--- src/rtl/i2c_pkg.sv ---
// i2c_pkg
// Shared definitions for the I2C transaction arbiter:
//   - state_e      : sequencer FSM states
//   - ERR_*        : rsp_err encodings returned to requesters
//   - SLAVE_W/BYTE_W : transaction field widths
//   - cnt_width()  : counter width able to hold 0..n-1, never below one bit
package i2c_pkg;

  localparam int SLAVE_W = 7;
  localparam int BYTE_W  = 8;

  typedef enum logic [2:0] {
    ST_IDLE  = 3'd0,
    ST_ISSUE = 3'd1,
    ST_WAIT  = 3'd2,
    ST_GAP   = 3'd3,
    ST_RESP  = 3'd4
  } state_e;

  localparam logic [1:0] ERR_OK      = 2'b00;
  localparam logic [1:0] ERR_NACK    = 2'b01;
  localparam logic [1:0] ERR_TIMEOUT = 2'b10;

  function automatic int cnt_width(input int n_values);
    return (n_values <= 2) ? 1 : $clog2(n_values);
  endfunction

endpackage

--- src/rtl/i2c_txn_arbiter_if.sv ---
// i2c_txn_arbiter_if
// Bundles the requester side (req_*/rsp_*), the core transaction port
// (core_*) and the status outputs (busy, owner) of the arbiter.
//   slave  : arbiter view (drives req_ready, rsp_*, core_* outputs, status)
//   master : environment view (requesters plus the i2c core)
interface i2c_txn_arbiter_if #(
  parameter int NUM_REQ = 4
);
  import i2c_pkg::*;

  localparam int OW = $clog2(NUM_REQ);

  logic [NUM_REQ-1:0]         req_valid;
  logic [NUM_REQ-1:0]         req_ready;
  logic [SLAVE_W*NUM_REQ-1:0] req_slave_addr;
  logic [BYTE_W*NUM_REQ-1:0]  req_reg_addr;
  logic [BYTE_W*NUM_REQ-1:0]  req_wdata;
  logic [NUM_REQ-1:0]         req_rw;
  logic [NUM_REQ-1:0]         rsp_valid;
  logic [BYTE_W-1:0]          rsp_rdata;
  logic [1:0]                 rsp_err;
  logic                       core_start;
  logic [SLAVE_W-1:0]         core_slave_addr;
  logic [BYTE_W-1:0]          core_reg_addr;
  logic [BYTE_W-1:0]          core_write_data;
  logic                       core_rw;
  logic [BYTE_W-1:0]          core_read_data;
  logic                       core_done;
  logic                       core_ack_error;
  logic                       busy;
  logic [OW-1:0]              owner;

  modport slave (
    input  req_valid, req_slave_addr, req_reg_addr, req_wdata, req_rw,
    input  core_read_data, core_done, core_ack_error,
    output req_ready, rsp_valid, rsp_rdata, rsp_err,
    output core_start, core_slave_addr, core_reg_addr, core_write_data, core_rw,
    output busy, owner
  );

  modport master (
    output req_valid, req_slave_addr, req_reg_addr, req_wdata, req_rw,
    output core_read_data, core_done, core_ack_error,
    input  req_ready, rsp_valid, rsp_rdata, rsp_err,
    input  core_start, core_slave_addr, core_reg_addr, core_write_data, core_rw,
    input  busy, owner
  );

endinterface

--- src/rtl/i2c_txn_arbiter_rr_arbiter.sv ---
// rr_arbiter
// Combinational round-robin arbiter. The search starts at last+1 and wraps,
// so the most recent owner has the lowest priority.
//   req       : request vector
//   last      : index of the last granted requester
//   grant     : one-hot grant (all zero when nothing requests)
//   grant_idx : index of the granted requester
//   grant_vld : any requester granted
module rr_arbiter #(
  parameter int NUM_REQ = 4
) (
  input  logic [NUM_REQ-1:0]         req,
  input  logic [$clog2(NUM_REQ)-1:0] last,
  output logic [NUM_REQ-1:0]         grant,
  output logic [$clog2(NUM_REQ)-1:0] grant_idx,
  output logic                       grant_vld
);
  localparam int IDX_W = $clog2(NUM_REQ);

  logic [IDX_W-1:0] cand;
  logic             hit;

  // Walk candidates last+1 .. last+NUM_REQ (mod NUM_REQ); first request wins.
  always_comb begin
    grant     = '0;
    grant_idx = '0;
    grant_vld = 1'b0;
    cand      = '0;
    hit       = 1'b0;
    for (int k = 1; k <= NUM_REQ; k++) begin
      cand = IDX_W'((int'(last) + k) % NUM_REQ);
      hit  = !grant_vld && req[cand];
      if (hit) begin
        grant[cand] = 1'b1;
        grant_idx   = cand;
        grant_vld   = 1'b1;
      end else begin
        grant_idx   = grant_idx;
      end
    end
  end

endmodule

--- src/rtl/i2c_txn_arbiter.sv ---
// i2c_txn_arbiter
// Shares one i2c_master_core among NUM_REQ requesters. One transaction is
// accepted per grant, issued to the core, retried after NACK (with an idle
// gap), bounded by a timeout, and answered with a one-cycle response.
//   clk, reset : clock, asynchronous active-high reset
//   bus        : i2c_txn_arbiter_if.slave (requests, responses, core port,
//                busy, owner)
// Cycle shape: grant (req_ready) in T while still IDLE, ISSUE/core_start in
// T+1, WAIT from T+2; core_done in D gives RESP/rsp_valid in D+1, IDLE in D+2.
module i2c_txn_arbiter
  import i2c_pkg::*;
#(
  parameter int NUM_REQ     = 4,
  parameter int MAX_RETRY   = 2,
  parameter int RETRY_GAP   = 64,
  parameter int TIMEOUT_CYC = 100000
) (
  input  logic              clk,
  input  logic              reset,
  i2c_txn_arbiter_if.slave  bus
);
  localparam int OW    = $clog2(NUM_REQ);
  localparam int RTY_W = cnt_width(MAX_RETRY + 1);
  localparam int TMO_W = cnt_width(TIMEOUT_CYC);
  localparam int GAP_W = cnt_width(RETRY_GAP);

  localparam logic [RTY_W-1:0]   RTY_MAX  = RTY_W'(MAX_RETRY);
  localparam logic [TMO_W-1:0]   TMO_LAST = TMO_W'(TIMEOUT_CYC - 1);
  localparam logic [TMO_W-1:0]   TMO_SAT  = '1;
  localparam logic [GAP_W-1:0]   GAP_LAST = GAP_W'(RETRY_GAP - 1);
  localparam logic [NUM_REQ-1:0] ONE_HOT0 = NUM_REQ'(1);

  state_e             state_q, state_d;
  logic [NUM_REQ-1:0] req_ready_q, req_ready_d;
  logic [NUM_REQ-1:0] rsp_valid_q, rsp_valid_d;
  logic [BYTE_W-1:0]  rsp_rdata_q, rsp_rdata_d;
  logic [1:0]         rsp_err_q, rsp_err_d;
  logic               core_start_q, core_start_d;
  logic [SLAVE_W-1:0] slave_q, slave_d;
  logic [BYTE_W-1:0]  reg_q, reg_d;
  logic [BYTE_W-1:0]  wdata_q, wdata_d;
  logic               rw_q, rw_d;
  logic               busy_q, busy_d;
  logic [OW-1:0]      owner_q, owner_d;
  logic [RTY_W-1:0]   rty_q, rty_d;
  logic [TMO_W-1:0]   tmo_q, tmo_d;
  logic [GAP_W-1:0]   gap_q, gap_d;

  logic [NUM_REQ-1:0] arb_grant;
  logic [OW-1:0]      arb_idx;
  logic               arb_vld;
  logic [SLAVE_W-1:0] sel_slave;
  logic [BYTE_W-1:0]  sel_reg;
  logic [BYTE_W-1:0]  sel_wdata;
  logic               sel_rw;

  rr_arbiter #(.NUM_REQ(NUM_REQ)) u_rr_arbiter (
    .req       (bus.req_valid),
    .last      (owner_q),
    .grant     (arb_grant),
    .grant_idx (arb_idx),
    .grant_vld (arb_vld)
  );

  // AND-OR mux of the winner's request fields, indexed by the one-hot grant.
  always_comb begin
    sel_slave = '0;
    sel_reg   = '0;
    sel_wdata = '0;
    sel_rw    = 1'b0;
    for (int i = 0; i < NUM_REQ; i++) begin
      sel_slave = sel_slave | (bus.req_slave_addr[i*SLAVE_W +: SLAVE_W] & {SLAVE_W{arb_grant[i]}});
      sel_reg   = sel_reg   | (bus.req_reg_addr[i*BYTE_W +: BYTE_W]    & {BYTE_W{arb_grant[i]}});
      sel_wdata = sel_wdata | (bus.req_wdata[i*BYTE_W +: BYTE_W]       & {BYTE_W{arb_grant[i]}});
      sel_rw    = sel_rw    | (bus.req_rw[i] & arb_grant[i]);
    end
  end

  // Sequencer next-state logic; pulse outputs are set on entry to their state.
  always_comb begin
    state_d      = state_q;
    req_ready_d  = '0;
    rsp_valid_d  = '0;
    rsp_rdata_d  = '0;
    rsp_err_d    = ERR_OK;
    core_start_d = 1'b0;
    slave_d      = slave_q;
    reg_d        = reg_q;
    wdata_d      = wdata_q;
    rw_d         = rw_q;
    owner_d      = owner_q;
    rty_d        = rty_q;
    tmo_d        = tmo_q;
    gap_d        = gap_q;
    case (state_q)
      ST_IDLE: begin
        // A grant issued last cycle moves to ISSUE; the requester has
        // dropped (or is dropping) req_valid so it must not be re-arbitrated.
        if (req_ready_q != '0) begin
          state_d      = ST_ISSUE;
          core_start_d = 1'b1;
        end else if (arb_vld) begin
          req_ready_d = arb_grant;
          owner_d     = arb_idx;
          slave_d     = sel_slave;
          reg_d       = sel_reg;
          wdata_d     = sel_wdata;
          rw_d        = sel_rw;
          rty_d       = '0;
        end else begin
          state_d = ST_IDLE;
        end
      end
      ST_ISSUE: begin
        tmo_d   = '0;
        state_d = ST_WAIT;
      end
      ST_WAIT: begin
        tmo_d = (tmo_q == TMO_SAT) ? tmo_q : tmo_q + TMO_W'(1);
        // core_done is tested before the timeout so a coincident completion wins.
        if (bus.core_done) begin
          if (!bus.core_ack_error) begin
            rsp_valid_d = ONE_HOT0 << owner_q;
            rsp_rdata_d = rw_q ? bus.core_read_data : '0;
            rsp_err_d   = ERR_OK;
            state_d     = ST_RESP;
          end else if (rty_q < RTY_MAX) begin
            rty_d   = rty_q + RTY_W'(1);
            gap_d   = '0;
            state_d = ST_GAP;
          end else begin
            rsp_valid_d = ONE_HOT0 << owner_q;
            rsp_err_d   = ERR_NACK;
            state_d     = ST_RESP;
          end
        end else if (tmo_q == TMO_LAST) begin
          rsp_valid_d = ONE_HOT0 << owner_q;
          rsp_err_d   = ERR_TIMEOUT;
          state_d     = ST_RESP;
        end else begin
          state_d = ST_WAIT;
        end
      end
      ST_GAP: begin
        if (gap_q == GAP_LAST) begin
          state_d      = ST_ISSUE;
          core_start_d = 1'b1;
        end else begin
          gap_d = gap_q + GAP_W'(1);
        end
      end
      ST_RESP: begin
        state_d = ST_IDLE;
      end
      default: begin
        state_d = ST_IDLE;
      end
    endcase
    busy_d = (state_d != ST_IDLE);
  end

  // State and registered outputs.
  always_ff @(posedge clk or posedge reset) begin
    if (reset) begin
      state_q      <= ST_IDLE;
      req_ready_q  <= '0;
      rsp_valid_q  <= '0;
      rsp_rdata_q  <= '0;
      rsp_err_q    <= ERR_OK;
      core_start_q <= 1'b0;
      slave_q      <= '0;
      reg_q        <= '0;
      wdata_q      <= '0;
      rw_q         <= 1'b0;
      busy_q       <= 1'b0;
      owner_q      <= OW'(NUM_REQ - 1);
      rty_q        <= '0;
      tmo_q        <= '0;
      gap_q        <= '0;
    end else begin
      state_q      <= state_d;
      req_ready_q  <= req_ready_d;
      rsp_valid_q  <= rsp_valid_d;
      rsp_rdata_q  <= rsp_rdata_d;
      rsp_err_q    <= rsp_err_d;
      core_start_q <= core_start_d;
      slave_q      <= slave_d;
      reg_q        <= reg_d;
      wdata_q      <= wdata_d;
      rw_q         <= rw_d;
      busy_q       <= busy_d;
      owner_q      <= owner_d;
      rty_q        <= rty_d;
      tmo_q        <= tmo_d;
      gap_q        <= gap_d;
    end
  end

  assign bus.req_ready       = req_ready_q;
  assign bus.rsp_valid       = rsp_valid_q;
  assign bus.rsp_rdata       = rsp_rdata_q;
  assign bus.rsp_err         = rsp_err_q;
  assign bus.core_start      = core_start_q;
  assign bus.core_slave_addr = slave_q;
  assign bus.core_reg_addr   = reg_q;
  assign bus.core_write_data = wdata_q;
  assign bus.core_rw         = rw_q;
  assign bus.busy            = busy_q;
  assign bus.owner           = owner_q;

endmodule
--- src/flat_wrapper.sv ---
// flat-port wrapper written by rule: the top's interface ports become plain ports
module i2c_txn_arbiter_flat import i2c_pkg::*;
#(
  parameter int NUM_REQ     = 4,
  parameter int MAX_RETRY   = 2,
  parameter int RETRY_GAP   = 64,
  parameter int TIMEOUT_CYC = 100000
)
  (clk, reset, bus_req_valid, bus_req_slave_addr, bus_req_reg_addr, bus_req_wdata, bus_req_rw, bus_core_read_data, bus_core_done, bus_core_ack_error, bus_req_ready, bus_rsp_valid, bus_rsp_rdata, bus_rsp_err, bus_core_start, bus_core_slave_addr, bus_core_reg_addr, bus_core_write_data, bus_core_rw, bus_busy, bus_owner);
  i2c_txn_arbiter_if #(.NUM_REQ(NUM_REQ)) bus_i ();
  input  logic clk;
  input  logic reset;
  input wire logic [$bits(bus_i.req_valid)-1:0] bus_req_valid;
  input wire logic [$bits(bus_i.req_slave_addr)-1:0] bus_req_slave_addr;
  input wire logic [$bits(bus_i.req_reg_addr)-1:0] bus_req_reg_addr;
  input wire logic [$bits(bus_i.req_wdata)-1:0] bus_req_wdata;
  input wire logic [$bits(bus_i.req_rw)-1:0] bus_req_rw;
  input wire logic [$bits(bus_i.core_read_data)-1:0] bus_core_read_data;
  input wire logic [$bits(bus_i.core_done)-1:0] bus_core_done;
  input wire logic [$bits(bus_i.core_ack_error)-1:0] bus_core_ack_error;
  output wire logic [$bits(bus_i.req_ready)-1:0] bus_req_ready;
  output wire logic [$bits(bus_i.rsp_valid)-1:0] bus_rsp_valid;
  output wire logic [$bits(bus_i.rsp_rdata)-1:0] bus_rsp_rdata;
  output wire logic [$bits(bus_i.rsp_err)-1:0] bus_rsp_err;
  output wire logic [$bits(bus_i.core_start)-1:0] bus_core_start;
  output wire logic [$bits(bus_i.core_slave_addr)-1:0] bus_core_slave_addr;
  output wire logic [$bits(bus_i.core_reg_addr)-1:0] bus_core_reg_addr;
  output wire logic [$bits(bus_i.core_write_data)-1:0] bus_core_write_data;
  output wire logic [$bits(bus_i.core_rw)-1:0] bus_core_rw;
  output wire logic [$bits(bus_i.busy)-1:0] bus_busy;
  output wire logic [$bits(bus_i.owner)-1:0] bus_owner;
  assign bus_i.req_valid = bus_req_valid;
  assign bus_i.req_slave_addr = bus_req_slave_addr;
  assign bus_i.req_reg_addr = bus_req_reg_addr;
  assign bus_i.req_wdata = bus_req_wdata;
  assign bus_i.req_rw = bus_req_rw;
  assign bus_i.core_read_data = bus_core_read_data;
  assign bus_i.core_done = bus_core_done;
  assign bus_i.core_ack_error = bus_core_ack_error;
  assign bus_req_ready = bus_i.req_ready;
  assign bus_rsp_valid = bus_i.rsp_valid;
  assign bus_rsp_rdata = bus_i.rsp_rdata;
  assign bus_rsp_err = bus_i.rsp_err;
  assign bus_core_start = bus_i.core_start;
  assign bus_core_slave_addr = bus_i.core_slave_addr;
  assign bus_core_reg_addr = bus_i.core_reg_addr;
  assign bus_core_write_data = bus_i.core_write_data;
  assign bus_core_rw = bus_i.core_rw;
  assign bus_busy = bus_i.busy;
  assign bus_owner = bus_i.owner;
  i2c_txn_arbiter #(.NUM_REQ(NUM_REQ), .MAX_RETRY(MAX_RETRY), .RETRY_GAP(RETRY_GAP), .TIMEOUT_CYC(TIMEOUT_CYC)) u_core (.clk(clk), .reset(reset), .bus(bus_i));
endmodule
--- config.mk ---
export PLATFORM = asap7
export DESIGN_NAME = i2c_txn_arbiter_flat
export DESIGN_NICKNAME = d
export VERILOG_FILES = /design/src/rtl/i2c_pkg.sv /design/src/rtl/i2c_txn_arbiter_if.sv /design/src/rtl/i2c_txn_arbiter_rr_arbiter.sv /design/src/rtl/i2c_txn_arbiter.sv /design/src/flat_wrapper.sv
export SDC_FILE = /design/constraint.sdc
export NUM_CORES = 1
export LEC_CHECK = 0
export ABC_AREA = 1
export BUFFER_PORTS_ARGS = -buffer_cell BUFx2_ASAP7_75t_R
export CAP_MARGIN = 20
export CORE_MARGIN = 1
export CORE_UTILIZATION = 56
export CORNER = TC
export CTS_BUF_LIST = BUFx8_ASAP7_75t_R
export CTS_CLUSTER_DIAMETER = 20
export DETAILED_ROUTE_END_ITERATION = 6
export PLACE_DENSITY = 0.81
export SETUP_SLACK_MARGIN = 2.0
export SLEW_MARGIN = 5
export SYNTH_ARGS = -nofsm -noshare
export SYNTH_HDL_FRONTEND = slang
export SYNTH_SLANG_ARGS = --single-unit
--- constraint.sdc ---
# times in ps, capacitances in fF
create_clock -name clk -period 450 [get_ports clk]
set_input_delay 0 -clock clk [delete_from_list [all_inputs] [get_ports clk]]
set_output_delay 0 -clock clk [all_outputs]
set_load 0.5 [all_outputs]
==> Yosys cells after proc, flatten, opt, wreduce, memory -nomap -nowiden <==
Cells that the tools add are included.
{ "totals": {"register_bits": 74} }
{ "op_classes": {"add_sub_neg": 7, "order_cmp": 9, "n_eq_ne": 13, "n_shift": 1, "muxes": 69, "bitwise": 32, "n_reduce_logical": 20} }
{ "op_table": {"columns": ["op", "n"], "rows": [
  ["$and 8x8->8", 8],
  ["$mux 4", 12],
  ["$or 8x8->8", 6],
  ["$eq 17x17->1 const B", 2],
  ["$pmux 17 s2", 1],
  ["$mux 8", 4],
  ["$and 7x7->7", 4],
  ["$mux 2", 13],
  ["$mux 6", 4],
  ["$mux 3", 7],
  ["$or 7x7->7", 3],
  ["$add 17x1->17 const B", 1],
  ["$mux 17", 1],
  ["$mux 1", 15],
  ["$lt 2x3->1 const B", 4],
  ["$or 4x4->4", 3],
  ["$pmux 3 s4", 1],
  ["$pmux 6 s2", 1],
  ["$ne 2x2->1 const B", 5],
  ["$bmux 1 s2", 4],
  ["$demux 1 s2", 4],
  ["$ge 2x1->1 const B", 4],
  ["$logic_and 1x1->1", 7],
  ["$add 2x1->2 const B", 3],
  ["other kinds (22)", 34]
]} }

==> Longest topological paths before layout <==
Gate-level depths: netlist of run 1.
{ "logic_depth": {"ltp_word": 17, "depth_mapped": 14, "ltp_nobuf": 12} }

==> Hierarchy <==
From an unflattened synthesis of run 1, not the netlist that was laid out.
{ "unflattened": {"hier_cells": 528, "hier_area_um2": 70.873} }
{ "modules_own_cells": {"columns": ["mod", "n_inst", "cells_per_inst", "area_per_inst_um2", "seq_area_each_um2"], "rows": [
  ["i2c_txn_arbiter", 1, 444, 62.315, 28.052],
  ["rr_arbiter", 1, 84, 8.558, 0.000]
]} }

==> Worst setup path after synthesis of run 1 <==
No wires, ideal clock.
{ "synth_path": {"path_type": "flip-flop to flip-flop", "startpoint": "reg u_core.tmo_q[0]", "endpoint": "reg u_core.tmo_q[10]", "t_arrival_ps": 332.0, "t_required_ps": 421.4, "setup_slack_ps": 89.4, "stages_incl_launch_ff": 12, "synth_period_minus_slack_ps": 360.6, "cell_sequence": "DFFASRHQNx1 > NOR2x1 > NAND2x1 > NOR2x1 > NAND2x1 > NOR2x1 > NAND2x1 > OR3x1 > OAI21x1 > NAND2x1 > BUFx6f > OAI21x1"} }
{ "synth_between": {"elab_chain_len": 3, "elab_cells_between_ends": 6, "cone_classes": "1 x add/sub; 2 x eq/ne; 2 x mux; 1 x reduce/logical"} }
{ "synth_lines": {"columns": ["item", "line_no", "rtl"], "rows": [
  ["start, declared", "i2c_txn_arbiter.sv:46", "logic [TMO_W-1:0] tmo_q, tmo_d;"],
  ["start signal, assigned", "i2c_txn_arbiter.sv:194", "tmo_q <= tmo_d;"],
  ["$add 17x1->17 / $eq 17x17->1 (equally long branches)", "i2c_txn_arbiter.sv:119", "tmo_d = (tmo_q == TMO_SAT) ? tmo_q : tmo_q + TMO_W'(1);"],
  ["$mux 17 / $ne 2x2->1 (equally long branches)", null, null],
  ["$pmux 17 s2 / $reduce_and 2->1 (equally long branches)", null, null]
]} }
Several ways; a longest one is shown, not always the timed one. The select of a mux whose other input is x is not followed.
A chain may end at the register's enable or synchronous reset.

==> Worst setup path after layout of run 1 <==
{ "layout_path": {"startpoint": "reg u_core.owner_q[0], in the netlist u_core.bus.owner[0]", "endpoint": "reg u_core.reg_q[0], in the netlist u_core.bus.core_reg_addr[0]"} }
{ "layout_between": {"elab_chain_len": 17, "elab_cells_between_ends": 57, "cone_classes": "4 x add/sub; 8 x order compare; 24 x mux; 10 x bitwise; 11 x reduce/logical"} }
{ "layout_lines": {"columns": ["item", "line_no", "rtl"], "rows": [
  ["start, declared", "i2c_txn_arbiter.sv:44", "logic [OW-1:0] owner_q, owner_d;"],
  ["start signal, assigned", "i2c_txn_arbiter.sv:176", "owner_q <= OW'(NUM_REQ - 1);"],
  ["start signal, assigned", "i2c_txn_arbiter.sv:192", "owner_q <= owner_d;"],
  ["parallel branches: the longest is 17 deep, another holds $lt 2x3->1", null, null],
  ["end signal, assigned", "i2c_txn_arbiter.sv:188", "reg_q <= reg_d;"],
  ["end, declared", "i2c_txn_arbiter.sv:40", "logic [BYTE_W-1:0] reg_q, reg_d;"]
]} }
Several ways; the timed one is not identified. The select of a mux whose other input is x is not followed.

==> impl_metrics.json, run 1 <==
{
  "status": "complete, no violations",
  "root_buffer": "BUFx8",
  "grt_pass1_vias": 6811,
  "max_slew.worst_pin.slew_ps": 207,
  "final_util": 0.780,
  "clk_pin_slew_ps": 16,
  "crit_path_start_kind": "register",
  "final_antenna_net_count": 0,
  "core_um2": 137,
  "cts_tree": "built",
  "rows": 43,
  "maxSlewViolCount": 0,
  "end_kind": "register",
  "p_leak_nw": 76.8,
  "hold_start": "bus_req_slave_addr[20]",
  "grt_start_max_net_pins": 45,
  "die_w_um": 13.9,
  "vias": 6935,
  "ys_ff_latch": 74,
  "syn_area_per_cell_um2": 0.129,
  "io_buffer_count": 157,
  "cts_max_path_buffers": 2,
  "crit_type": "register to register",
  "gp_congestion": 0.565,
  "numCtsBuffers": 9,
  "synth_area_leaders": "DFFASRHQNx1 (35%), AOI21x1 (14%), NOR2x1 (8.0%), INVx1 (6.8%), OAI21x1 (5.6%)",
  "p_total_mw": 1.42,
  "clock_power_share": 0.109,
  "synth_area_um2": 79.1,
  "vdd_drop_max_v": 0.00572,
  "synth_cells": 611,
  "insertion_delay_ps": 54,
  "grtUsageTotal": 0.129,
  "dr.pass1.iters": 4,
  "layout-drive-gt1-share": 0.405,
  "die_h_um": 13.9,
  "maxCapViolCount": 0,
  "fin_hold_ws_ps": 0.222,
  "max_freq_mhz": 2280,
  "synth_top_area_share": 0.355,
  "final_cells": 1070,
  "relSlewSlack": 0.353,
  "critPathRequiredTime_ps": 486,
  "finalCritPeriodShare": 0.975,
  "die_area_um2": 193,
  "critPathMaxFanout": 15,
  "wl_m3_mm": 1.00,
  "route.m4.wl_um": 246,
  "ys_types": 38,
  "drt_iter0_drc": 82,
  "wl_per_cell_um": 1.87,
  "dpl.cell_count": 908,
  "internal-power_uw": 714,
  "power.density_nw_per_um2": 13300,
  "synth_fa_ha_area_frac": 0,
  "avgViaCountPerCell": 6.48,
  "overflow": 0,
  "stdcell_area_um2": 107,
  "diodes": 0,
  "finalSetupViolCount": 0,
  "routed_wl_mm": 2.01,
  "hp-class": "input port to register",
  "period_needed_ps": 439,
  "final_hold_viol_count": 0,
  "p_sw_uw": 705,
  "p_comb_frac": 0.703,
  "synth_simple_gate_area_frac": 0.245,
  "start_util": 0.576,
  "htreeDepth": 3,
  "hpwl_mm": 1.37,
  "m2_length_um": 608,
  "final_nets": 1092,
  "cts.sinks": 74,
  "syn_to_final_growth_pct": 35.4,
  "dpl_cell_area_um2": 94.0,
  "crit_start": "u_core.bus.owner[0]",
  "rsz0062_at_grt": "yes",
  "fin_skew_ps": 2.77,
  "worstPathArrival_ps": 475,
  "drc": 0,
  "synth_warnings": 1,
  "finalSetupTns_ps": 0,
  "place_ws_ps": 14.8,
  "synth_comb_area_leader": "compound AO/OA/AOI/OAI gates",
  "ys_seq_area_frac": 0.355,
  "synth_xor_area_frac": 0.0245,
  "grt_pass1_wl_mm": 3.20,
  "synth_compound_area_frac": 0.267,
  "setup_ws_ps": 11.4,
  "ios": 158,
  "sw_frac_of_total": 0.497,
  "yosysTopAreaCell": "DFFASRHQNx1",
  "r2r_start": "u_core.bus.owner[0]",
  "seq_power_share": 0.188
}
==> logic make-up after synthesis <==
family,after synthesis
compound gates,181
xor+xnor,12
other cells,1
buf+inv,154
simple gates,189
flops,74
==> worst paths after layout <==
kind                       cells past startpoint  slack, ps                            end
min in group asynchronous                      3          8    u_core.bus.core_reg_addr[6]
min reg2reg                                    1         60               u_core.tmo_q[11]
max in group asynchronous                      4        308  u_core.bus.core_write_data[6]
max                                           12         11    u_core.bus.core_reg_addr[0]
max reg2reg                                   12         11    u_core.bus.core_reg_addr[0]
min                                            6        0.2  u_core.bus.core_slave_addr[6]
==> layout make-up <==
cell class / instances / area (µm²)
clock buffer: 11 / 1.92
clock inverter: 4 / 0.219
fill: 590 / 30.3
inverter: 128 / 5.73
multi-input combinational: 382 / 42.5
sequential: 74 / 28.1
tap: 86 / 2.51
tie: 74 / 3.24
timing repair buffer: 311 / 22.8
==> registers in the layout, indices dropped and copies added, names as in the netlist <==
register / count
u_core.bus.core_rw: 1
u_core.bus.core_start: 1
u_core.bus.rsp_rdata: 8
u_core.gap_q: 6
u_core.bus.core_slave_addr: 7
u_core.bus.rsp_valid: 4
u_core.state_q: 3
u_core.rty_q: 2
u_core.bus.rsp_err: 2
u_core.bus.owner: 2
u_core.bus.busy: 1
u_core.tmo_q: 17
u_core.bus.req_ready: 4
u_core.bus.core_write_data: 8
u_core.bus.core_reg_addr: 8
==> layout by cell type, fill, tap and decap left out, types with 2 or more instances in the layout <==
cell type    instances
OR3x1                6
AOI21x1             94
OR4x1                3
XNOR2x2              5
XOR2x2               6
AO22x1               4
INVx2                7
BUFx3                7
AO21x1               8
AND3x1              16
INVx1              123
TIEHIx1             74
OA21x2              23
NAND2x1             32
NAND2x2              6
NOR2x2               5
BUFx8               11
NAND3x1             10
NOR3x1              13
OAI21x1             38
OR2x2                2
AND5x1               4
NOR2x1              71
DFFASRHQNx1         74
AND2x2              17
BUFx2              303
OAI22x1             12
==> synthesized netlist by cell type, drive strengths merged <==
cell type and count:
OAI22 12, OA21 23, NAND2 38, XNOR2 5, OR4 3, OAI21 38, NOR2 76, AND3 16
AO22 4, AO31 1, INV 128, XOR2 7, AO21 8, OR2 3, OR3 6, NOR3 14
TIEHI 1, AOI21 94, AO32 1, AND5 4, AND4 1, AND2 17, BUF 26, NAND3 11
DFFASRHQN 74
==> metal layers <==
metal  share of wire  global-route usage  up-vias
M5             0.075              0.0676        0
M4              0.12              0.0334      140
M3              0.50               0.269      600
M2              0.30               0.266     3587
M7                 0                   0        -
M1                 -                   -     2608
M6                 0                   0        0
==> critical path: stages (launching register included) <==
cell and delay, ps:
DFFASRHQNx1 56, BUFx3 41, NAND2x2 38, NOR2x2 22, NOR2x1 21, NAND2x2 21
NOR2x1 32, AOI21x1 16, NAND2x1 61, OR2x6 54, AOI21x1 16, AOI21x1 16
BUFx2 21
==> power groups by stage <==
stage / sequential [mW] / clock (mW) / combinational [mW]
after global routing: 0.270 / 0.161 / 1.04
after global placement: 0.269 / 0 / 0.864
after detailed placement: 0.270 / 0 / 0.877
after floorplan: 0.268 / 0 / 0.783
final: 0.267 / 0.154 / 0.998
after CTS: 0.267 / 0.153 / 0.967
==> what timing repair did <==
item	CTS	global route
hold buffers	145	1
setup endpoints to repair	0	10
hold endpoints to repair	76	1
setup buffers	0	1
gates resized for setup	0	2
No activity file was read; power rests on OpenSTA's default activity.
==> run 2: changes to the inputs <==
==> constraint.sdc (replaced) <==
# times in ps, capacitances in fF
create_clock -name clk -period 410 [get_ports clk]
set_input_delay 0 -clock clk [delete_from_list [all_inputs] [get_ports clk]]
set_output_delay 0 -clock clk [all_outputs]
set_load 0.5 [all_outputs]
==> impl_metrics.json, run 2 (synthesis results as in run 1) <==
{
  "finalSetupViolCount": 0,
  "wl_m3_mm": 1.01,
  "core_um2": 137,
  "cp_slowest_cell": "DFFASRHQNx1",
  "max_slew.worst_pin.slew_ps": 205,
  "p_leak_nw": 80.6,
  "routed_wl_mm": 1.99,
  "cts_tree": "built",
  "layout_commonest_cell": "BUFx2",
  "violations": "negative hold slack",
  "root_buffer": "BUFx8",
  "insertion_delay_ps": 55,
  "cts_max_path_buffers": 2,
  "fin_hold_ws_ps": -0.690,
  "drc": 0,
  "ios": 158,
  "grtUsageTotal": 0.125,
  "gp_congestion": 0.574,
  "max_freq_mhz": 2480,
  "critPathMaxFanout": 11,
  "die_w_um": 13.9,
  "fin_skew_ps": 4.53,
  "numCtsBuffers": 9,
  "crit_path_start_kind": "register",
  "vdd_drop_max_v": 0.00605,
  "syn_to_final_growth_pct": 38.7,
  "die_area_um2": 193,
  "path_cells": "BUFx3 > XOR2x1 > OAI21x1 > NAND2x2 > NOR2x2 > NAND3x2 > NOR2x1 > BUFx3 > NOR2x1 > OA21x2 > AOI21x1 > BUFx2",
  "rsz0062_at_grt": "yes",
  "drt_iter0_drc": 88,
  "wl_per_cell_um": 1.83,
  "place_ws_ps": 21.4,
  "io_buffer_count": 157,
  "rows": 43,
  "final_util": 0.799,
  "grt_pass1_vias": 6700,
  "finalSetupTns_ps": 0,
  "diodes": 0,
  "finalCritPeriodShare": 0.982,
  "htreeDepth": 3,
  "setup_ws_ps": 7.57,
  "maxCapViolCount": 0,
  "largest_register_ffs": 17,
  "grt_pass1_wl_mm": 3.14,
  "relSlewSlack": 0.361,
  "final_antenna_net_count": 0,
  "hpwl_mm": 1.37,
  "crit_type": "register to register",
  "end_kind": "register",
  "max_flop_register": "u_core.tmo_q",
  "overflow": 0,
  "final_nets": 1110,
  "layout-drive-gt1-share": 0.421,
  "die_h_um": 13.9,
  "clk_pin_slew_ps": 20,
  "cts.sinks": 74,
  "period_needed_ps": 402,
  "vias": 6934,
  "hp-class": "input port to asynchronous set/reset pin",
  "status": "finished, violations left",
  "dr.pass1.iters": 5,
  "avgViaCountPerCell": 6.37,
  "p_total_mw": 1.61,
  "maxSlewViolCount": 0,
  "max_stage_delay_ps": 56,
  "m2_length_um": 628,
  "start_util": 0.576,
  "worstPathArrival_ps": 450,
  "grt_start_max_net_pins": 44,
  "layout_common_cells": "BUFx2 (300), INVx1 (122), AOI21x1 (94)",
  "power.density_nw_per_um2": 14700,
  "critPathRequiredTime_ps": 458,
  "final_hold_viol_count": 5,
  "route.m4.wl_um": 230
}
run 2: cell count changes in the layout (fill, tap and decap cells not counted), sizes merged:
cell,delta
INV,+2
BUF,+17
run 2: final cells by class:
class,instances,area [µm²]
timing repair buffer,329,24.9
multi-input combinational,382,42.9
clock inverter,6,0.510
inverter,128,5.76
tie,74,3.24
fill,545,27.6
tap,86,2.51
clock buffer,10,1.75
sequential,74,28.1
run 2: worst paths after layout:
| kind | from | endpoint | slack (ps) | depth (start not counted) |
|---|---|---|---|---|
| worst max-delay path | u_core.bus.owner[1] | u_core.bus.core_reg_addr[2] | 8 | 12 |
| worst min-delay path | reset | u_core.bus.core_reg_addr[6] | -0.7 | 3 |
| worst max register to register | u_core.bus.owner[1] | u_core.bus.core_reg_addr[2] | 8 | 12 |
| worst min register to register | u_core.tmo_q[11] | u_core.tmo_q[11] | 61 | 1 |
| max in group asynchronous | reset | u_core.bus.req_ready[3] | 288 | 4 |
| min in group clk | bus_req_wdata[30] | u_core.bus.core_write_data[6] | 0.8 | 6 |
run 2: power breakdown:
part | leakage, nW | switching, mW | internal (mW)
logic | 65.9 | 0.681 | 0.466
clock network | 2.98 | 0.0847 | 0.0897
registers | 11.8 | 0.0291 | 0.264
run 2: what timing repair did:
item,in CTS,in global routing
hold buffers,143,0
resized for setup,0,11
setup buffers,0,11
setup endpoints to repair,0,19
hold endpoints to repair,74,0
run 2: metal layers:
metal / track usage / share of wire
M2: 0.271 / 0.32
M3: 0.263 / 0.51
M4: 0.0240 / 0.12
M5: 0.0518 / 0.059
M6: 0 / 0
M7: 0 / 0
run 2: critical path: cells and delay by family (launching register included):
| kind | cells | cell delay, ps |
|---|---|---|
| buffers and inverters | 3 | 89 |
| DFF | 1 | 56 |
| AOI/OAI and AO/OA | 3 | 65 |
| xor gates and xnor gates | 1 | 40 |
| and+or+nand+nor | 5 | 141 |
run 2: metrics by stage:
stage	instances	area [µm²]
floorplan	684	82.2
global placement	919	95.1
detailed placement	919	95.1
CTS	1078	108
global route	1089	110
finish	1089	110
==> run 3: changes to the inputs <==
--- a/config.mk
+++ b/config.mk
@@ -9,12 +9,12 @@
 export BUFFER_PORTS_ARGS = -buffer_cell BUFx2_ASAP7_75t_R
 export CAP_MARGIN = 20
 export CORE_MARGIN = 1
-export CORE_UTILIZATION = 56
+export CORE_UTILIZATION = 30
 export CORNER = TC
 export CTS_BUF_LIST = BUFx8_ASAP7_75t_R
 export CTS_CLUSTER_DIAMETER = 20
 export DETAILED_ROUTE_END_ITERATION = 6
-export PLACE_DENSITY = 0.81
+export PLACE_DENSITY = 0.49
 export SETUP_SLACK_MARGIN = 2.0
 export SLEW_MARGIN = 5
 export SYNTH_ARGS = -nofsm -noshare
==> impl_metrics.json, run 3 (synthesis results as in run 1) <==
{
  "numCtsBuffers": 9,
  "worst-path-buf-inv": 3,
  "fin_skew_ps": 3.32,
  "max_slew.worst_pin.slew_ps": 210,
  "routed_wl_mm": 2.03,
  "clk_pin_slew_ps": 17,
  "status": "complete, no violations",
  "vias": 6753,
  "grt_pass1_vias": 6695,
  "max_freq_mhz": 2550,
  "final_cells": 1157,
  "grt_pass1_wl_mm": 3.19,
  "dr.pass1.iters": 3,
  "internal-power_uw": 774,
  "layout_common_cells": "BUFx2 (343), INVx1 (123), AOI21x1 (94)",
  "die_h_um": 18.2,
  "crit_start": "u_core.bus.owner[0]",
  "grtUsageTotal": 0.0750,
  "core_um2": 258,
  "wl_per_cell_um": 1.75,
  "rows": 59,
  "critPathMaxFanout": 15,
  "place_ws_ps": 18.9,
  "htreeDepth": 3,
  "power.density_nw_per_um2": 13700,
  "hp-class": "input port to register",
  "clock_power_share": 0.111,
  "drc": 0,
  "max_stage_delay_ps": 59,
  "root_buffer": "BUFx8",
  "crit_type": "register to register",
  "overflow": 0,
  "final_nets": 1147,
  "largest_register_ffs": 17,
  "fillCellCount": 1346,
  "die_w_um": 18.2,
  "hpwl_mm": 1.54,
  "maxCapViolCount": 0,
  "cts.sinks": 74,
  "end_kind": "register",
  "critPathRequiredTime_ps": 458,
  "final_antenna_net_count": 0,
  "relSlewSlack": 0.342,
  "crit_path_start_kind": "register",
  "cp_slowest_cell": "DFFASRHQNx1",
  "grt_start_max_net_pins": 42,
  "sw_frac_of_total": 0.497,
  "insertion_delay_ps": 55,
  "layout-drive-gt1-share": 0.438,
  "vdd_drop_max_v": 0.00602,
  "final_util": 0.436,
  "p_comb_frac": 0.699,
  "diodes": 0,
  "io_buffer_count": 157,
  "final_hold_viol_count": 0,
  "syn_to_final_growth_pct": 42.5,
  "p_leak_nw": 82.1,
  "maxSlewViolCount": 0,
  "drt_iter0_drc": 94,
  "r2r-end": "u_core.bus.core_slave_addr[0]",
  "p_total_mw": 1.54,
  "critical_path.endpoint": "u_core.bus.core_slave_addr[0]",
  "p_sw_uw": 765,
  "cts_tree": "built",
  "die_area_um2": 332,
  "critPathTopFamily": "simple AND/OR/NAND/NOR gates",
  "finalSetupTns_ps": 0,
  "ios": 158,
  "cp.depth": 13,
  "start_util": 0.306,
  "path_cells": "BUFx6f > XOR2x1 > OAI21x1 > NAND2x2 > NOR2x2 > NAND3x2 > NOR2x1 > BUFx3 > OAI21x1 > NAND2x1 > BUFx2 > NOR2x1 > AOI21x1",
  "max_flop_register": "u_core.tmo_q",
  "gp_congestion": 0.540,
  "r2r_start": "u_core.bus.owner[0]",
  "rsz0062_at_grt": "no",
  "reg2reg_slack_ps": 18,
  "seq_power_share": 0.189,
  "layout_commonest_cell": "BUFx2",
  "finalSetupViolCount": 0,
  "cts_max_path_buffers": 2,
  "avgViaCountPerCell": 5.84,
  "period_needed_ps": 392,
  "finalCritPeriodShare": 0.957,
  "worstRegToRegCells": 13,
  "worstPathArrival_ps": 440,
  "dpl.cell_count": 952,
  "setup_ws_ps": 17.5
}
==> run 3: cell count changes in the layout (fill, tap and decap cells not counted), sizes merged <==
cell  previous run  this run
BUF            339       376
INV            134       133
==> run 3: power by group through the flow <==
stage	clock (mW)	sequential [mW]	combinational, mW
final	0.171	0.291	1.08
after global routing	0.181	0.295	1.14
after CTS	0.174	0.291	1.07
after detailed placement	0	0.296	1.01
after global placement	0	0.295	1.01
after floorplan	0	0.294	0.859
==> run 3: how the worst min path moves through the flow <==
| stage | slack (ps) | startpoint | cells past startpoint | end |
|---|---|---|---|---|
| 2_1_floorplan | 2 | bus_core_read_data[0] | 1 | u_core.bus.rsp_rdata[0] |
| 3_3_place_gp | 20 | bus_core_read_data[3] | 2 | u_core.bus.rsp_rdata[3] |
| 3_5_place_dp | 20 | bus_core_read_data[0] | 2 | u_core.bus.rsp_rdata[0] |
| 4_1_cts | 0.2 | bus_req_wdata[23] | 6 | u_core.bus.core_write_data[7] |
| 5_1_grt | 1 | bus_req_reg_addr[8] | 5 | u_core.bus.core_reg_addr[0] |
| 6_report | 2 | bus_req_reg_addr[17] | 6 | u_core.bus.core_reg_addr[1] |
==> run 3: metal layers <==
layer | GRT usage | up-vias | wire length (µm)
M2 | 0.166 | 3635 | 785
M5 | 0.0245 | 0 | 107
M1 | - | 2716 | -
M6 | 0 | 0 | 0
M7 | 0 | - | 0
M4 | 0.0178 | 110 | 126
M3 | 0.157 | 292 | 1010
==> run 3: cell type report <==
| type | count | area (µm²) | area share |
|---|---|---|---|
| flip-flops and latches | 74 | 28.1 | 0.249 |
| tie cells | 74 | 3.24 | 0.0287 |
| inverters | 128 | 5.73 | 0.0509 |
| multi-input cells | 382 | 42.7 | 0.379 |
| clock buffers | 10 | 1.75 | 0.0155 |
| clock inverters | 5 | 0.379 | 0.00337 |
| repair buffers | 366 | 27.3 | 0.242 |
| well taps | 118 | 3.44 | 0.0306 |
==> run 3: metrics by stage <==
stage | hold slack [ps] | instance area (µm²)
2_1_floorplan | 2.34 | 82.2
3_3_place_gp | 19.6 | 96.2
3_5_place_dp | 19.7 | 96.2
4_1_cts | 0.154 | 112
5_1_grt | 1.18 | 113
6_report | 1.83 | 113
==> run 3: repair_timing <==
item                       in CTS  in global routing
setup buffers                   0                  4
hold endpoints to repair       73                  0
setup endpoints to repair       0                 13
gates resized for setup         0                  5
hold buffers                  186                  0
==> run 3: worst reg2reg max path, stage delays in order (launching register included) <==
cell and delay, ps:
DFFASRHQNx1 59, BUFx6f 31, XOR2x1 43, OAI21x1 26
NAND2x2 29, NOR2x2 32, NAND3x2 35, NOR2x1 18
BUFx3 35, OAI21x1 25, NAND2x1 12, BUFx2 21
NOR2x1 11, AOI21x1 11
